[src/rtl/tetris_sched_pkg.sv]
// Shared opcode/state encodings and arbitration helpers for the Tetris step scheduler.
package tetris_sched_pkg;

  typedef enum logic [2:0] {
    OP_NONE  = 3'd0,
    OP_DOWN  = 3'd1,
    OP_LEFT  = 3'd2,
    OP_RIGHT = 3'd3,
    OP_ROT   = 3'd4,
    OP_HARD  = 3'd5
  } op_t;

  typedef enum logic [1:0] {
    ST_STOP = 2'd0,
    ST_RUN  = 2'd1,
    ST_WAIT = 2'd2
  } state_t;

  localparam int PEND_W     = 5;
  localparam int PEND_DOWN  = 0;
  localparam int PEND_LEFT  = 1;
  localparam int PEND_RIGHT = 2;
  localparam int PEND_ROT   = 3;
  localparam int PEND_HARD  = 4;

  // Fixed priority: HARD > DOWN > ROT > LEFT > RIGHT.
  function automatic op_t pick_op(input logic [PEND_W-1:0] pend);
    if (pend[PEND_HARD])       return OP_HARD;
    else if (pend[PEND_DOWN])  return OP_DOWN;
    else if (pend[PEND_ROT])   return OP_ROT;
    else if (pend[PEND_LEFT])  return OP_LEFT;
    else if (pend[PEND_RIGHT]) return OP_RIGHT;
    else                       return OP_NONE;
  endfunction

  function automatic logic [PEND_W-1:0] op_mask(input op_t op);
    logic [PEND_W-1:0] m;
    m = '0;
    case (op)
      OP_DOWN:  m[PEND_DOWN]  = 1'b1;
      OP_LEFT:  m[PEND_LEFT]  = 1'b1;
      OP_RIGHT: m[PEND_RIGHT] = 1'b1;
      OP_ROT:   m[PEND_ROT]   = 1'b1;
      OP_HARD:  m[PEND_HARD]  = 1'b1;
      default:  m = '0;
    endcase
    return m;
  endfunction

endpackage

[src/rtl/tetris_step_scheduler_gravity_timer.sv]
// Gravity counter: free-runs while run=1, reloads on reaching period-1 and pulses expire.
module gravity_timer #(
  parameter int CNT_W = 32
) (
  input  logic             clk,
  input  logic             rst_n,
  input  logic             run,
  input  logic [CNT_W-1:0] period,
  output logic             expire
);

  logic [CNT_W-1:0] count_reg;
  logic             at_end;

  // ">=" rather than "==" so a shorter period mid-count expires at once.
  assign at_end = (count_reg >= (period - CNT_W'(1)));
  assign expire = run & at_end;

  always_ff @(posedge clk or negedge rst_n) begin
    if (!rst_n) begin
      count_reg <= '0;
    end else if (!run || at_end) begin
      count_reg <= '0;
    end else begin
      count_reg <= count_reg + CNT_W'(1);
    end
  end

endmodule

[src/rtl/tetris_step_scheduler.sv]
// Tetris step scheduler: gravity period, pending requests, arbitration and command handshake.
// Optional feature macro: TETRIS_SOFTDROP_EN (soft-drop period scaling).
module tetris_step_scheduler
  import tetris_sched_pkg::*;
#(
  parameter int unsigned BASE_PERIOD = 10_000_000,
  parameter int unsigned LEVEL_STEP  = 600_000,
  parameter int unsigned MIN_PERIOD  = 1_000_000,
  parameter int          CNT_W       = 32
) (
  input  logic       clk,
  input  logic       rst_n,
  input  logic       run,
  input  logic [3:0] level,
  input  logic       soft_drop,
  input  logic       req_left,
  input  logic       req_right,
  input  logic       req_rot,
  input  logic       req_hard,
  output logic       cmd_valid,
  output logic [2:0] cmd_op,
  input  logic       cmd_ready,
  output logic       tick_overrun
);

  localparam int PW = CNT_W + 4;

  logic [PW-1:0]    product;
  logic [PW-1:0]    level_period;
  logic [PW-1:0]    clamped_period;
  logic [PW-1:0]    period_sel;
  logic [CNT_W-1:0] period;
  logic             expire;

  assign product        = PW'(level) * PW'(LEVEL_STEP);
  assign level_period   = PW'(BASE_PERIOD) - product;
  assign clamped_period = (product >= PW'(BASE_PERIOD - MIN_PERIOD)) ? PW'(MIN_PERIOD)
                                                                     : level_period;

`ifdef TETRIS_SOFTDROP_EN
  logic [PW-1:0] fast_period;
  logic [PW-1:0] fast_floor;
  assign fast_floor  = PW'(MIN_PERIOD >> 2);
  assign fast_period = ((clamped_period >> 3) > fast_floor) ? (clamped_period >> 3) : fast_floor;
  assign period_sel  = soft_drop ? fast_period : clamped_period;
`else
  logic unused_soft_drop;
  assign unused_soft_drop = soft_drop;
  assign period_sel       = clamped_period;
`endif

  assign period = CNT_W'(period_sel);

  gravity_timer #(
    .CNT_W (CNT_W)
  ) u_gravity_timer (
    .clk    (clk),
    .rst_n  (rst_n),
    .run    (run),
    .period (period),
    .expire (expire)
  );

  state_t              state_reg, state_next;
  op_t                 cmd_op_reg, cmd_op_next;
  logic                cmd_valid_reg, cmd_valid_next;
  logic [PEND_W-1:0]   pend_reg, pend_next;
  logic [PEND_W-1:0]   pend_set, pend_clr;
  logic                overrun_reg, overrun_next;
  op_t                 win_op;

  assign win_op   = pick_op(pend_reg);
  assign pend_set = {req_hard, req_rot, req_right, req_left, expire} & {PEND_W{run}};

  always_comb begin
    state_next     = state_reg;
    cmd_valid_next = cmd_valid_reg;
    cmd_op_next    = cmd_op_reg;
    pend_clr       = '0;
    case (state_reg)
      ST_STOP: begin
        cmd_valid_next = 1'b0;
        cmd_op_next    = OP_NONE;
        if (run) state_next = ST_RUN;
      end
      ST_RUN: begin
        if (!run) begin
          state_next = ST_STOP;
        end else if (win_op != OP_NONE) begin
          cmd_op_next    = win_op;
          cmd_valid_next = 1'b1;
          pend_clr       = op_mask(win_op);
          state_next     = ST_WAIT;
        end
      end
      ST_WAIT: begin
        if (cmd_ready) begin
          cmd_valid_next = 1'b0;
          cmd_op_next    = OP_NONE;
          state_next     = run ? ST_RUN : ST_STOP;
          // A hard drop lands the piece, so a queued gravity step is stale.
          if (cmd_op_reg == OP_HARD) pend_clr[PEND_DOWN] = 1'b1;
        end
      end
      default: begin
        state_next     = ST_STOP;
        cmd_valid_next = 1'b0;
        cmd_op_next    = OP_NONE;
      end
    endcase

    // Sets are applied after clears so a request coinciding with its own issue re-arms.
    if (state_reg == ST_STOP) pend_next = '0;
    else                      pend_next = (pend_reg & ~pend_clr) | pend_set;

    if ((state_next == ST_STOP) && (state_reg != ST_STOP)) overrun_next = 1'b0;
    else overrun_next = overrun_reg | (expire & pend_reg[PEND_DOWN]);
  end

  always_ff @(posedge clk or negedge rst_n) begin
    if (!rst_n) begin
      state_reg     <= ST_STOP;
      cmd_valid_reg <= 1'b0;
      cmd_op_reg    <= OP_NONE;
      pend_reg      <= '0;
      overrun_reg   <= 1'b0;
    end else begin
      state_reg     <= state_next;
      cmd_valid_reg <= cmd_valid_next;
      cmd_op_reg    <= cmd_op_next;
      pend_reg      <= pend_next;
      overrun_reg   <= overrun_next;
    end
  end

  assign cmd_valid    = cmd_valid_reg;
  assign cmd_op       = cmd_op_reg;
  assign tick_overrun = overrun_reg;

endmodule

[config.mk]
export PLATFORM = asap7
export DESIGN_NAME = tetris_step_scheduler
export DESIGN_NICKNAME = d
export VERILOG_FILES = /design/src/rtl/tetris_sched_pkg.sv /design/src/rtl/tetris_step_scheduler_gravity_timer.sv /design/src/rtl/tetris_step_scheduler.sv
export SDC_FILE = /design/constraint.sdc
export NUM_CORES = 1
export LEC_CHECK = 0
export BUFFER_PORTS_ARGS = -buffer_cell BUFx4_ASAP7_75t_R
export CAP_MARGIN = 20
export CORE_MARGIN = 0.5
export CORE_UTILIZATION = 55
export CORNER = WC
export DETAILED_ROUTE_END_ITERATION = 7
export HOLD_SLACK_MARGIN = 6.0
export PLACE_DENSITY = 0.79
export SETUP_SLACK_MARGIN = 2.0
export SLEW_MARGIN = 20
export SYNTH_ARGS = -nofsm -noshare
export SYNTH_HDL_FRONTEND = slang
export SYNTH_SLANG_ARGS = --single-unit
[constraint.sdc]
# times in ps, capacitances in fF
create_clock -name clk -period 2110 [get_ports clk]
set_input_delay 527.5 -clock clk [delete_from_list [all_inputs] [get_ports clk]]
set_output_delay 527.5 -clock clk [all_outputs]
set_load 1 [all_outputs]
==> impl_metrics.csv, run 1 <==
group,metric,value,unit
synth,synth_common_cells,"DFFASRHQNx1 (36), INVx1 (33), OR3x1 (26), AO21x1 (23), BUFx2 (23)",
routing,antenna_left,0,
critical_path,reg2reg_slack,1372,ps
sta,slew_viol_final,0,
die,core_area,79.9,sq um
routing,top_layer_used,"M5",
sta,fin_crit,1117,ps
place,routabilityCongestion,0.555,
clock_tree,root_buffer,"BUFx2",
sta,finClkSkew,9.55,ps
sta,hold_viol,0,
synth,syn_area,45.0,sq um
synth,post-synth-top-count-cell,"DFFASRHQNx1",
hold_path,min_to,"cmd_op[2]",
die,ioPinCount,18,
die,initial_utilization,0.564,
grt,track_usage,0.108,
grt,grt_pass1_vias,3015,
grt,grt_pass1_wl,1400,um
power_and_ir_drop,powerDensity,698,nW/um^2
clock_tree,clk_latency,81,ps
synth,synth_ff_type,"DFFASRHQNx1",
critical_path,cp.required,2158,ps
critical_path,path_class,"input port to register",
synth,synthAdderAreaFrac,0.00875,
routing,m4_length,75,um
synth,synth.top_cell.area_share,0.303,
critical_path,crit_fanout,28,
synth,synth_cell_types,37,
clock_tree,cts_sinks,36,
finish,largest_register_ffs,24,
power_and_ir_drop,total_power,0.0340,mW
critical_path,cp-start-kind,"input port",
finish,area_growth_syn_to_layout,8.13,%
critical_path,r2r_cells,8,
clock_tree,cts_max_level,2,
sta,tns,0,ps
critical_path,arrival,1165,ps
finish,fillers,445,
hold_path,hold_path_class,"register to register",
clock_tree,cts_buffers,5,
routing,drtIter0Drc,109,
clock_tree,post_cts_resized,0,
power_and_ir_drop,peakVddDrop,272,uV
synth,yosys.area_share.simple,0.262,
die,die_area,101,sq um
finish,fin_area,48.7,sq um
synth,syn_avg_cell_area,0.130,sq um
clock_tree,clockBufferDepth,2,
hold_path,min_from,"cmd_op[2]",
run,drv_cap,0,
routing,via_per_inst,7.66,
die,fp.dieW,10.0,um
place,hpwl,587,um
place,dp_slack,916,ps
die,row_count,33,
finish,drive_gt1_frac,0.289,
synth,synth_compound_gate_area_share,0.248,
routing,dr.pass1.iters,4,
critical_path,r2r-end,"u_gravity_timer.count_reg[22]",
clock_tree,cts_tree,"built",
hold_path,hold_depth,1,
synth,synth_top_area_cell,"DFFASRHQNx1",
sta,timing.slew.headroom,0.327,
sta,final.period_utilization,0.529,
critical_path,crit_path_end_kind,"register",
clock_tree,postCtsSetupBuffers,0,
grt,grt_max_degree,37,
clock_tree,clk_pin_slew,59,ps
grt,overflow,0,
sta,rsz0062_at_grt,"no",
routing,via_count,3415,
sta,clock.fmax,895,MHz
sta,worstMarginPinSlew,215,ps
die,dieHeight,10.0,um
power_and_ir_drop,leakagePower,519,nW
sta,layout_setup_ws,993,ps
critical_path,r2r_start,"u_gravity_timer.count_reg[0]",
synth,yosysWarnings,1,
place,placed_area,47.9,sq um
finish,nNetsFinal,392,
synth,synthCells,346,
synth,synth_comb_area_leader,"simple AND/OR/NAND/NOR gates",
sta,finalSetupViolations,0,
synth,ys_seq_elements,36,
routing,routed_wl,845,um
run_status,outcome,"completed",
clock_tree,holdBufCountCts,0,
synth,yosysSeqAreaShare,0.303,
finish,num_antenna_cells,0,
place,portBuffers,16,
synth,ys_top_cells_by_area,"DFFASRHQNx1 (30%), XNOR2x2 (6.4%), OR3x1 (5.1%)",
routing,wl_per_cell,1.89,um
routing,drt-m2-wl,309,um
synth,synthXorXnorAreaFrac,0.0891,
routing,routed-wl-m3,450,um
synth,synthArstFlopShare,1.00,
routing,route.detailed.drc,0,
final cells by class:
cell class                 count  area (sq um)  area share
clock buffer                   6         0.569      0.0117
clock inverter                 2         0.160     0.00330
inverter                      33          1.44      0.0297
multi-input combinational    248          27.4       0.563
sequential                    36          13.6       0.280
tap                           66          1.92      0.0395
tie                           36          1.57      0.0324
timing repair buffer          19          1.97      0.0404
cells by family (layout without fill, tap and decap cells):
family                   count (synthesis)  in the layout
buffers and inverters                   61             60
flip-flops                              36             36
AND/OR/NAND/NOR                        123            123
XOR/XNOR                                25             25
other                                    1             36
adder cells (fa/ha/maj)                  3              3
AO/OA/AOI/OAI                           97             97
how the worst max path moves through the flow:
stage               startpoint                             to  slack, ps  cells past startpoint
floorplan             level[3]  u_gravity_timer.count_reg[19]       1066                     10
global placement      level[3]  u_gravity_timer.count_reg[21]        904                      9
detailed placement    level[3]   u_gravity_timer.count_reg[6]        916                     11
CTS                   level[3]   u_gravity_timer.count_reg[6]       1002                     11
global route          level[3]   u_gravity_timer.count_reg[2]        984                     11
finish                level[3]   u_gravity_timer.count_reg[6]        993                     11
worst max-delay path, cell delays in order:
cell and delay, ps:
BUFx4 61, INVx1 121, OR3x1 58, AND2x2 32, XNOR2x2 51, OA211x2 59
OA211x2 66, OAI21x1 30, BUFx6f 46, BUFx4f 39, AND5x1 65
stage by stage:
| step | hold WS [ps] | utilization | std cells |
|---|---|---|---|
| 2_1_floorplan | 79.2 | - | 381 |
| 3_3_place_gp | 82.4 | 0.597 | 436 |
| 3_5_place_dp | 82.8 | 0.600 | 438 |
| 4_1_cts | 81.1 | 0.609 | 446 |
| 5_1_grt | 84.2 | 0.609 | 446 |
| 6_report | 80.6 | 0.609 | 446 |
layer usage:
| layer | up-vias | GRT usage |
|---|---|---|
| M1 | 1292 | - |
| M5 | 0 | 0.0153 |
| M3 | 192 | 0.227 |
| M7 | - | 0 |
| M2 | 1912 | 0.259 |
| M6 | 0 | 0 |
| M4 | 19 | 0.0196 |
layout by cell type, fill, tap and decap left out, types with 15 or more instances in the layout:
cell and count:
XNOR2x2 18, TIEHIx1 36, AND5x1 15, BUFx4 16, OA21x2 17, INVx1 33
DFFASRHQNx1 36, NAND2x1 19, OR3x1 26, AO21x1 23, OAI21x1 19, AND4x1 16
where the power goes:
| group | internal, mW | leakage (nW) | switching, mW |
|---|---|---|---|
| Clock | 0.00382 | 11.4 | 0.00572 |
| Sequential | 0.0110 | 67.4 | 0.00123 |
| Combinational | 0.00570 | 440 | 0.00604 |
| Total | 0.0205 | 519 | 0.0130 |
No activity file was read; power rests on OpenSTA's default activity.
==> run 2, diff against run 1 <==
==> constraint.sdc (replaced) <==
# times in ps, capacitances in fF
create_clock -name clk -period 1110 [get_ports clk]
set_input_delay 277.5 -clock clk [delete_from_list [all_inputs] [get_ports clk]]
set_output_delay 277.5 -clock clk [all_outputs]
set_load 1 [all_outputs]
==> impl_metrics.csv, run 2 (same netlist as run 1, synthesis figures left out) <==
group,metric,value,unit
die,die_area,101,sq um
sta,hold_viol,0,
routing,route.detailed.drc,0,
clock_tree,clk_pin_slew,58,ps
clock_tree,postCtsSetupBuffers,0,
clock_tree,root_buffer,"BUFx2",
clock_tree,cts_max_level,2,
sta,finalSetupViolations,0,
sta,layout_setup_ws,272,ps
place,dp_slack,155,ps
finish,drive_gt1_frac,0.289,
sta,finClkSkew,9.11,ps
die,dieHeight,10.0,um
sta,rsz0062_at_grt,"no",
finish,largest_register_ffs,24,
critical_path,cp.required,1157,ps
die,initial_utilization,0.564,
die,fp.dieW,10.0,um
finish,stdcell_count,446,
die,core_area,79.9,sq um
finish,nNetsFinal,392,
grt,overflow,0,
sta,slew_viol_final,0,
clock_tree,cts_tree,"built",
grt,grt_pass1_vias,3180,
hold_path,hold_path_class,"register to register",
power_and_ir_drop,total_power,0.0639,mW
die,row_count,33,
routing,wl_per_cell,1.89,um
clock_tree,cts_buffers,5,
sta,final.period_utilization,0.755,
routing,routed-wl-m3,439,um
grt,grt_pass1_wl,1440,um
place,placed_area,47.7,sq um
place,hpwl,574,um
routing,drtIter0Drc,79,
sta,holdWs,83.6,ps
place,routabilityCongestion,0.561,
grt,grt_max_degree,37,
run,drv_cap,0,
routing,m4_length,81,um
power_and_ir_drop,powerDensity,1310,nW/um^2
grt,track_usage,0.108,
routing,antenna_left,0,
critical_path,cp-start-kind,"input port",
sta,tns,0,ps
routing,drt-m2-wl,313,um
sta,timing.slew.headroom,0.344,
critical_path,crit_path_end_kind,"register",
run_status,outcome,"completed",
routing,via_count,3414,
clock_tree,clk_latency,80,ps
sta,fin_crit,838,ps
critical_path,path_class,"input port to register",
power_and_ir_drop,leakagePower,519,nW
sta,clock.fmax,1190,MHz
finish,final_cell_mix,"DFFASRHQNx1 (36), TIEHIx1 (36), INVx1 (33), OR3x1 (26), AO21x1 (23)",
power_and_ir_drop,peakVddDrop,563,uV
sta,worstMarginPinSlew,210,ps
critical_path,arrival,886,ps
clock_tree,holdBufCountCts,0,
die,ioPinCount,18,
routing,routed_wl,843,um
clock_tree,post_cts_resized,0,
routing,dr.pass1.iters,4,
routing,via_per_inst,7.65,
finish,finalCoreUtilization,0.609,
finish,num_antenna_cells,0,
place,portBuffers,16,
finish,fin_area,48.7,sq um
place,dp_cells,436,
clock_tree,cts_sinks,36,
clock_tree,clockBufferDepth,2,
critical_path,crit_fanout,28,
finish,area_growth_syn_to_layout,8.13,%
==> run 2: cell type report <==
cell class,instances,area [sq um]
Clock buffer,6,0.569
Fill cell,432,31.2
Inverter,33,1.44
Clock inverter,2,0.160
Sequential cell,36,13.6
Tie cell,36,1.57
Tap cell,66,1.92
Timing Repair Buffer,19,1.97
Multi-Input combinational cell,248,27.4
==> run 2: power by group <==
group | leakage, nW | total (mW) | switching (mW) | internal, mW
Combinational | 440 | 0.0227 | 0.0114 | 0.0108
Sequential | 67.4 | 0.0234 | 0.00245 | 0.0208
Clock | 11.4 | 0.0179 | 0.0106 | 0.00726
==> run 2: path summary, 6_finish.rpt <==
kind	slack (ps)	end	cells after the start	from
worst min register to register	84	cmd_valid	1	cmd_valid
max in group asynchronous	853	u_gravity_timer.count_reg[8]	1	rst_n
worst max register to register	370	u_gravity_timer.count_reg[22]	8	u_gravity_timer.count_reg[0]
min in group asynchronous	209	cmd_op[1]	1	rst_n
worst max-delay path	272	u_gravity_timer.count_reg[10]	9	level[3]
worst min-delay path	84	cmd_valid	1	cmd_valid
==> run 2: worst max-delay path, stage by stage <==
cell	delay, ps
BUFx4	63
INVx1	117
OR3x1	57
AND2x2	32
XNOR2x2	51
OA211x2	59
AOI21x1	62
BUFx2	87
AND5x1	73
==> run 2: routing by layer <==
metal,global-route usage,part of all wire,vias up
M7,0,0,-
M6,0,0,0
M5,0.0127,0.0095,0
M4,0.0205,0.096,16
M3,0.229,0.52,193
M2,0.262,0.37,1913
M1,-,-,1292
==> run 3, diff against run 2 <==
--- a/config.mk
+++ b/config.mk
@@ -12,7 +12,7 @@
 export CORNER = WC
 export DETAILED_ROUTE_END_ITERATION = 7
 export HOLD_SLACK_MARGIN = 6.0
-export PLACE_DENSITY = 0.79
+export PLACE_DENSITY = 0.82
 export SETUP_SLACK_MARGIN = 2.0
 export SLEW_MARGIN = 20
 export SYNTH_ARGS = -nofsm -noshare
==> constraint.sdc (replaced) <==
# times in ps, capacitances in fF
create_clock -name clk -period 680 [get_ports clk]
set_input_delay 170 -clock clk [delete_from_list [all_inputs] [get_ports clk]]
set_output_delay 170 -clock clk [all_outputs]
set_load 1 [all_outputs]
==> impl_metrics.csv, run 3 (same netlist as run 1, synthesis figures left out) <==
group,metric,value,unit
critical_path,arrival,715,ps
sta,rsz0062_at_grt,"no",
routing,route.detailed.drc,0,
die,dieHeight,10.0,um
die,die_area,101,sq um
clock_tree,postCtsSetupBuffers,0,
place,dp_slack,0.687,ps
sta,tns,0,ps
die,row_count,33,
run_status,outcome,"completed",
clock_tree,cts_tree,"built",
routing,antenna_left,0,
hold_path,hold_path_class,"register to register",
sta,timing.slew.headroom,0.534,
sta,hold_viol,0,
die,initial_utilization,0.564,
finish,num_antenna_cells,0,
clock_tree,cts_sinks,36,
routing,routed_wl,889,um
grt,grt_max_degree,37,
clock_tree,clockBufferDepth,2,
clock_tree,root_buffer,"BUFx2",
sta,worstMarginPinSlew,149,ps
sta,fin_crit,661,ps
routing,drtIter0Drc,132,
critical_path,crit_end,"u_gravity_timer.count_reg[22]",
sta,slew_viol_final,0,
critical_path,path_class,"register to register",
critical_path,reg2reg_slack,19,ps
critical_path,cp-start-kind,"register",
finish,fillers,422,
sta,layout_setup_ws,18.8,ps
routing,dr.pass1.iters,3,
critical_path,cp.required,734,ps
clock_tree,clk_pin_slew,53,ps
place,dp_cells,469,
sta,clock.fmax,1510,MHz
clock_tree,post_cts_resized,0,
routing,routed-wl-m3,469,um
place,hpwl,651,um
routing,via_count,3606,
critical_path,r2r-end,"u_gravity_timer.count_reg[22]",
sta,finClkSkew,7.57,ps
place,portBuffers,16,
grt,grt_pass1_wl,1470,um
power_and_ir_drop,total_power,0.105,mW
grt,grt_pass1_vias,3171,
clock_tree,clk_latency,81,ps
grt,overflow,0,
grt,grt_util_m4,0.0217,
critical_path,r2r_start,"u_gravity_timer.count_reg[4]",
finish,final_cell_mix,"DFFASRHQNx1 (36), TIEHIx1 (36), BUFx2 (33), INVx1 (32), OR3x1 (26)",
finish,largest_register_ffs,24,
routing,via_per_inst,7.54,
grt,grt_use_m3,0.238,
die,core_area,79.9,sq um
clock_tree,holdBufCountCts,0,
routing,wl_per_cell,1.86,um
finish,stdcell_count,478,
run,drv_cap,0,
sta,holdWs,81.3,ps
power_and_ir_drop,powerDensity,2060,nW/um^2
grt,grtUsagem2,0.267,
power_and_ir_drop,peakVddDrop,861,uV
critical_path,crit_path_end_kind,"register",
hold_path,hold_depth,1,
finish,nNetsFinal,424,
grt,track_usage,0.113,
routing,drt-m2-wl,315,um
die,ioPinCount,18,
finish,area_growth_syn_to_layout,13.9,%
grt,grt-busiest-layer,"M2",
critical_path,r2r_cells,8,
routing,m4_length,92,um
critical_path,crit_fanout,5,
sta,finalSetupViolations,0,
power_and_ir_drop,leakagePower,566,nW
die,fp.dieW,10.0,um
critical_path,crit_path_start,"u_gravity_timer.count_reg[4]",
clock_tree,cts_max_level,2,
clock_tree,cts_buffers,5,
place,routabilityCongestion,0.590,
sta,final.period_utilization,0.972,
finish,drive_gt1_frac,0.347,
==> run 3: area by class of cell <==
class,count,area [sq um],area share
timing repair buffer,51,4.59,0.0896
inverter,33,1.46,0.0284
tap,66,1.92,0.0375
clock buffer,7,0.612,0.0119
tie,36,1.57,0.0307
multi-input combinational,248,27.4,0.534
sequential,36,13.6,0.266
clock inverter,1,0.0875,0.00171
==> run 3: per-layer routing <==
| metal | vias up | part of all wire |
|---|---|---|
| M1 | 1356 | - |
| M2 | 2008 | 0.35 |
| M3 | 223 | 0.53 |
| M4 | 19 | 0.10 |
| M5 | 0 | 0.013 |
| M6 | 0 | 0 |
| M7 | - | 0 |
==> run 3: critical path: stages, from the launching register on <==
cell,delay [ps]
DFFASRHQNx1,105
OR5x2,99
OR5x2,103
OR3x1,55
OR3x1,53
OR3x1,55
OR3x1,63
XNOR2x2,50
AND4x2,50
==> run 3: how the worst min path moves through the flow <==
stage / from / end / slack, ps
3_5_place_dp: cmd_valid / cmd_valid / 83
4_1_cts: cmd_valid / cmd_valid / 81
2_1_floorplan: cmd_valid / cmd_valid / 79
3_3_place_gp: cmd_valid / cmd_valid / 83
5_1_grt: cmd_valid / cmd_valid / 85
6_report: cmd_valid / cmd_valid / 81
==> run 3: report_power, final <==
group	total (mW)	leakage (nW)	switching, mW	internal, mW
combinational	0.0395	488	0.0197	0.0193
sequential	0.0378	67.4	0.00369	0.0340
clock	0.0282	10.4	0.0167	0.0114
==> run 3: through the flow <==
step | util | cell area, sq um
after CTS | 0.641 | 51.2
final | 0.642 | 51.3
after global routing | 0.642 | 51.3
after global placement | 0.632 | 50.5
after floorplan | - | 46.6
after detailed placement | 0.632 | 50.5
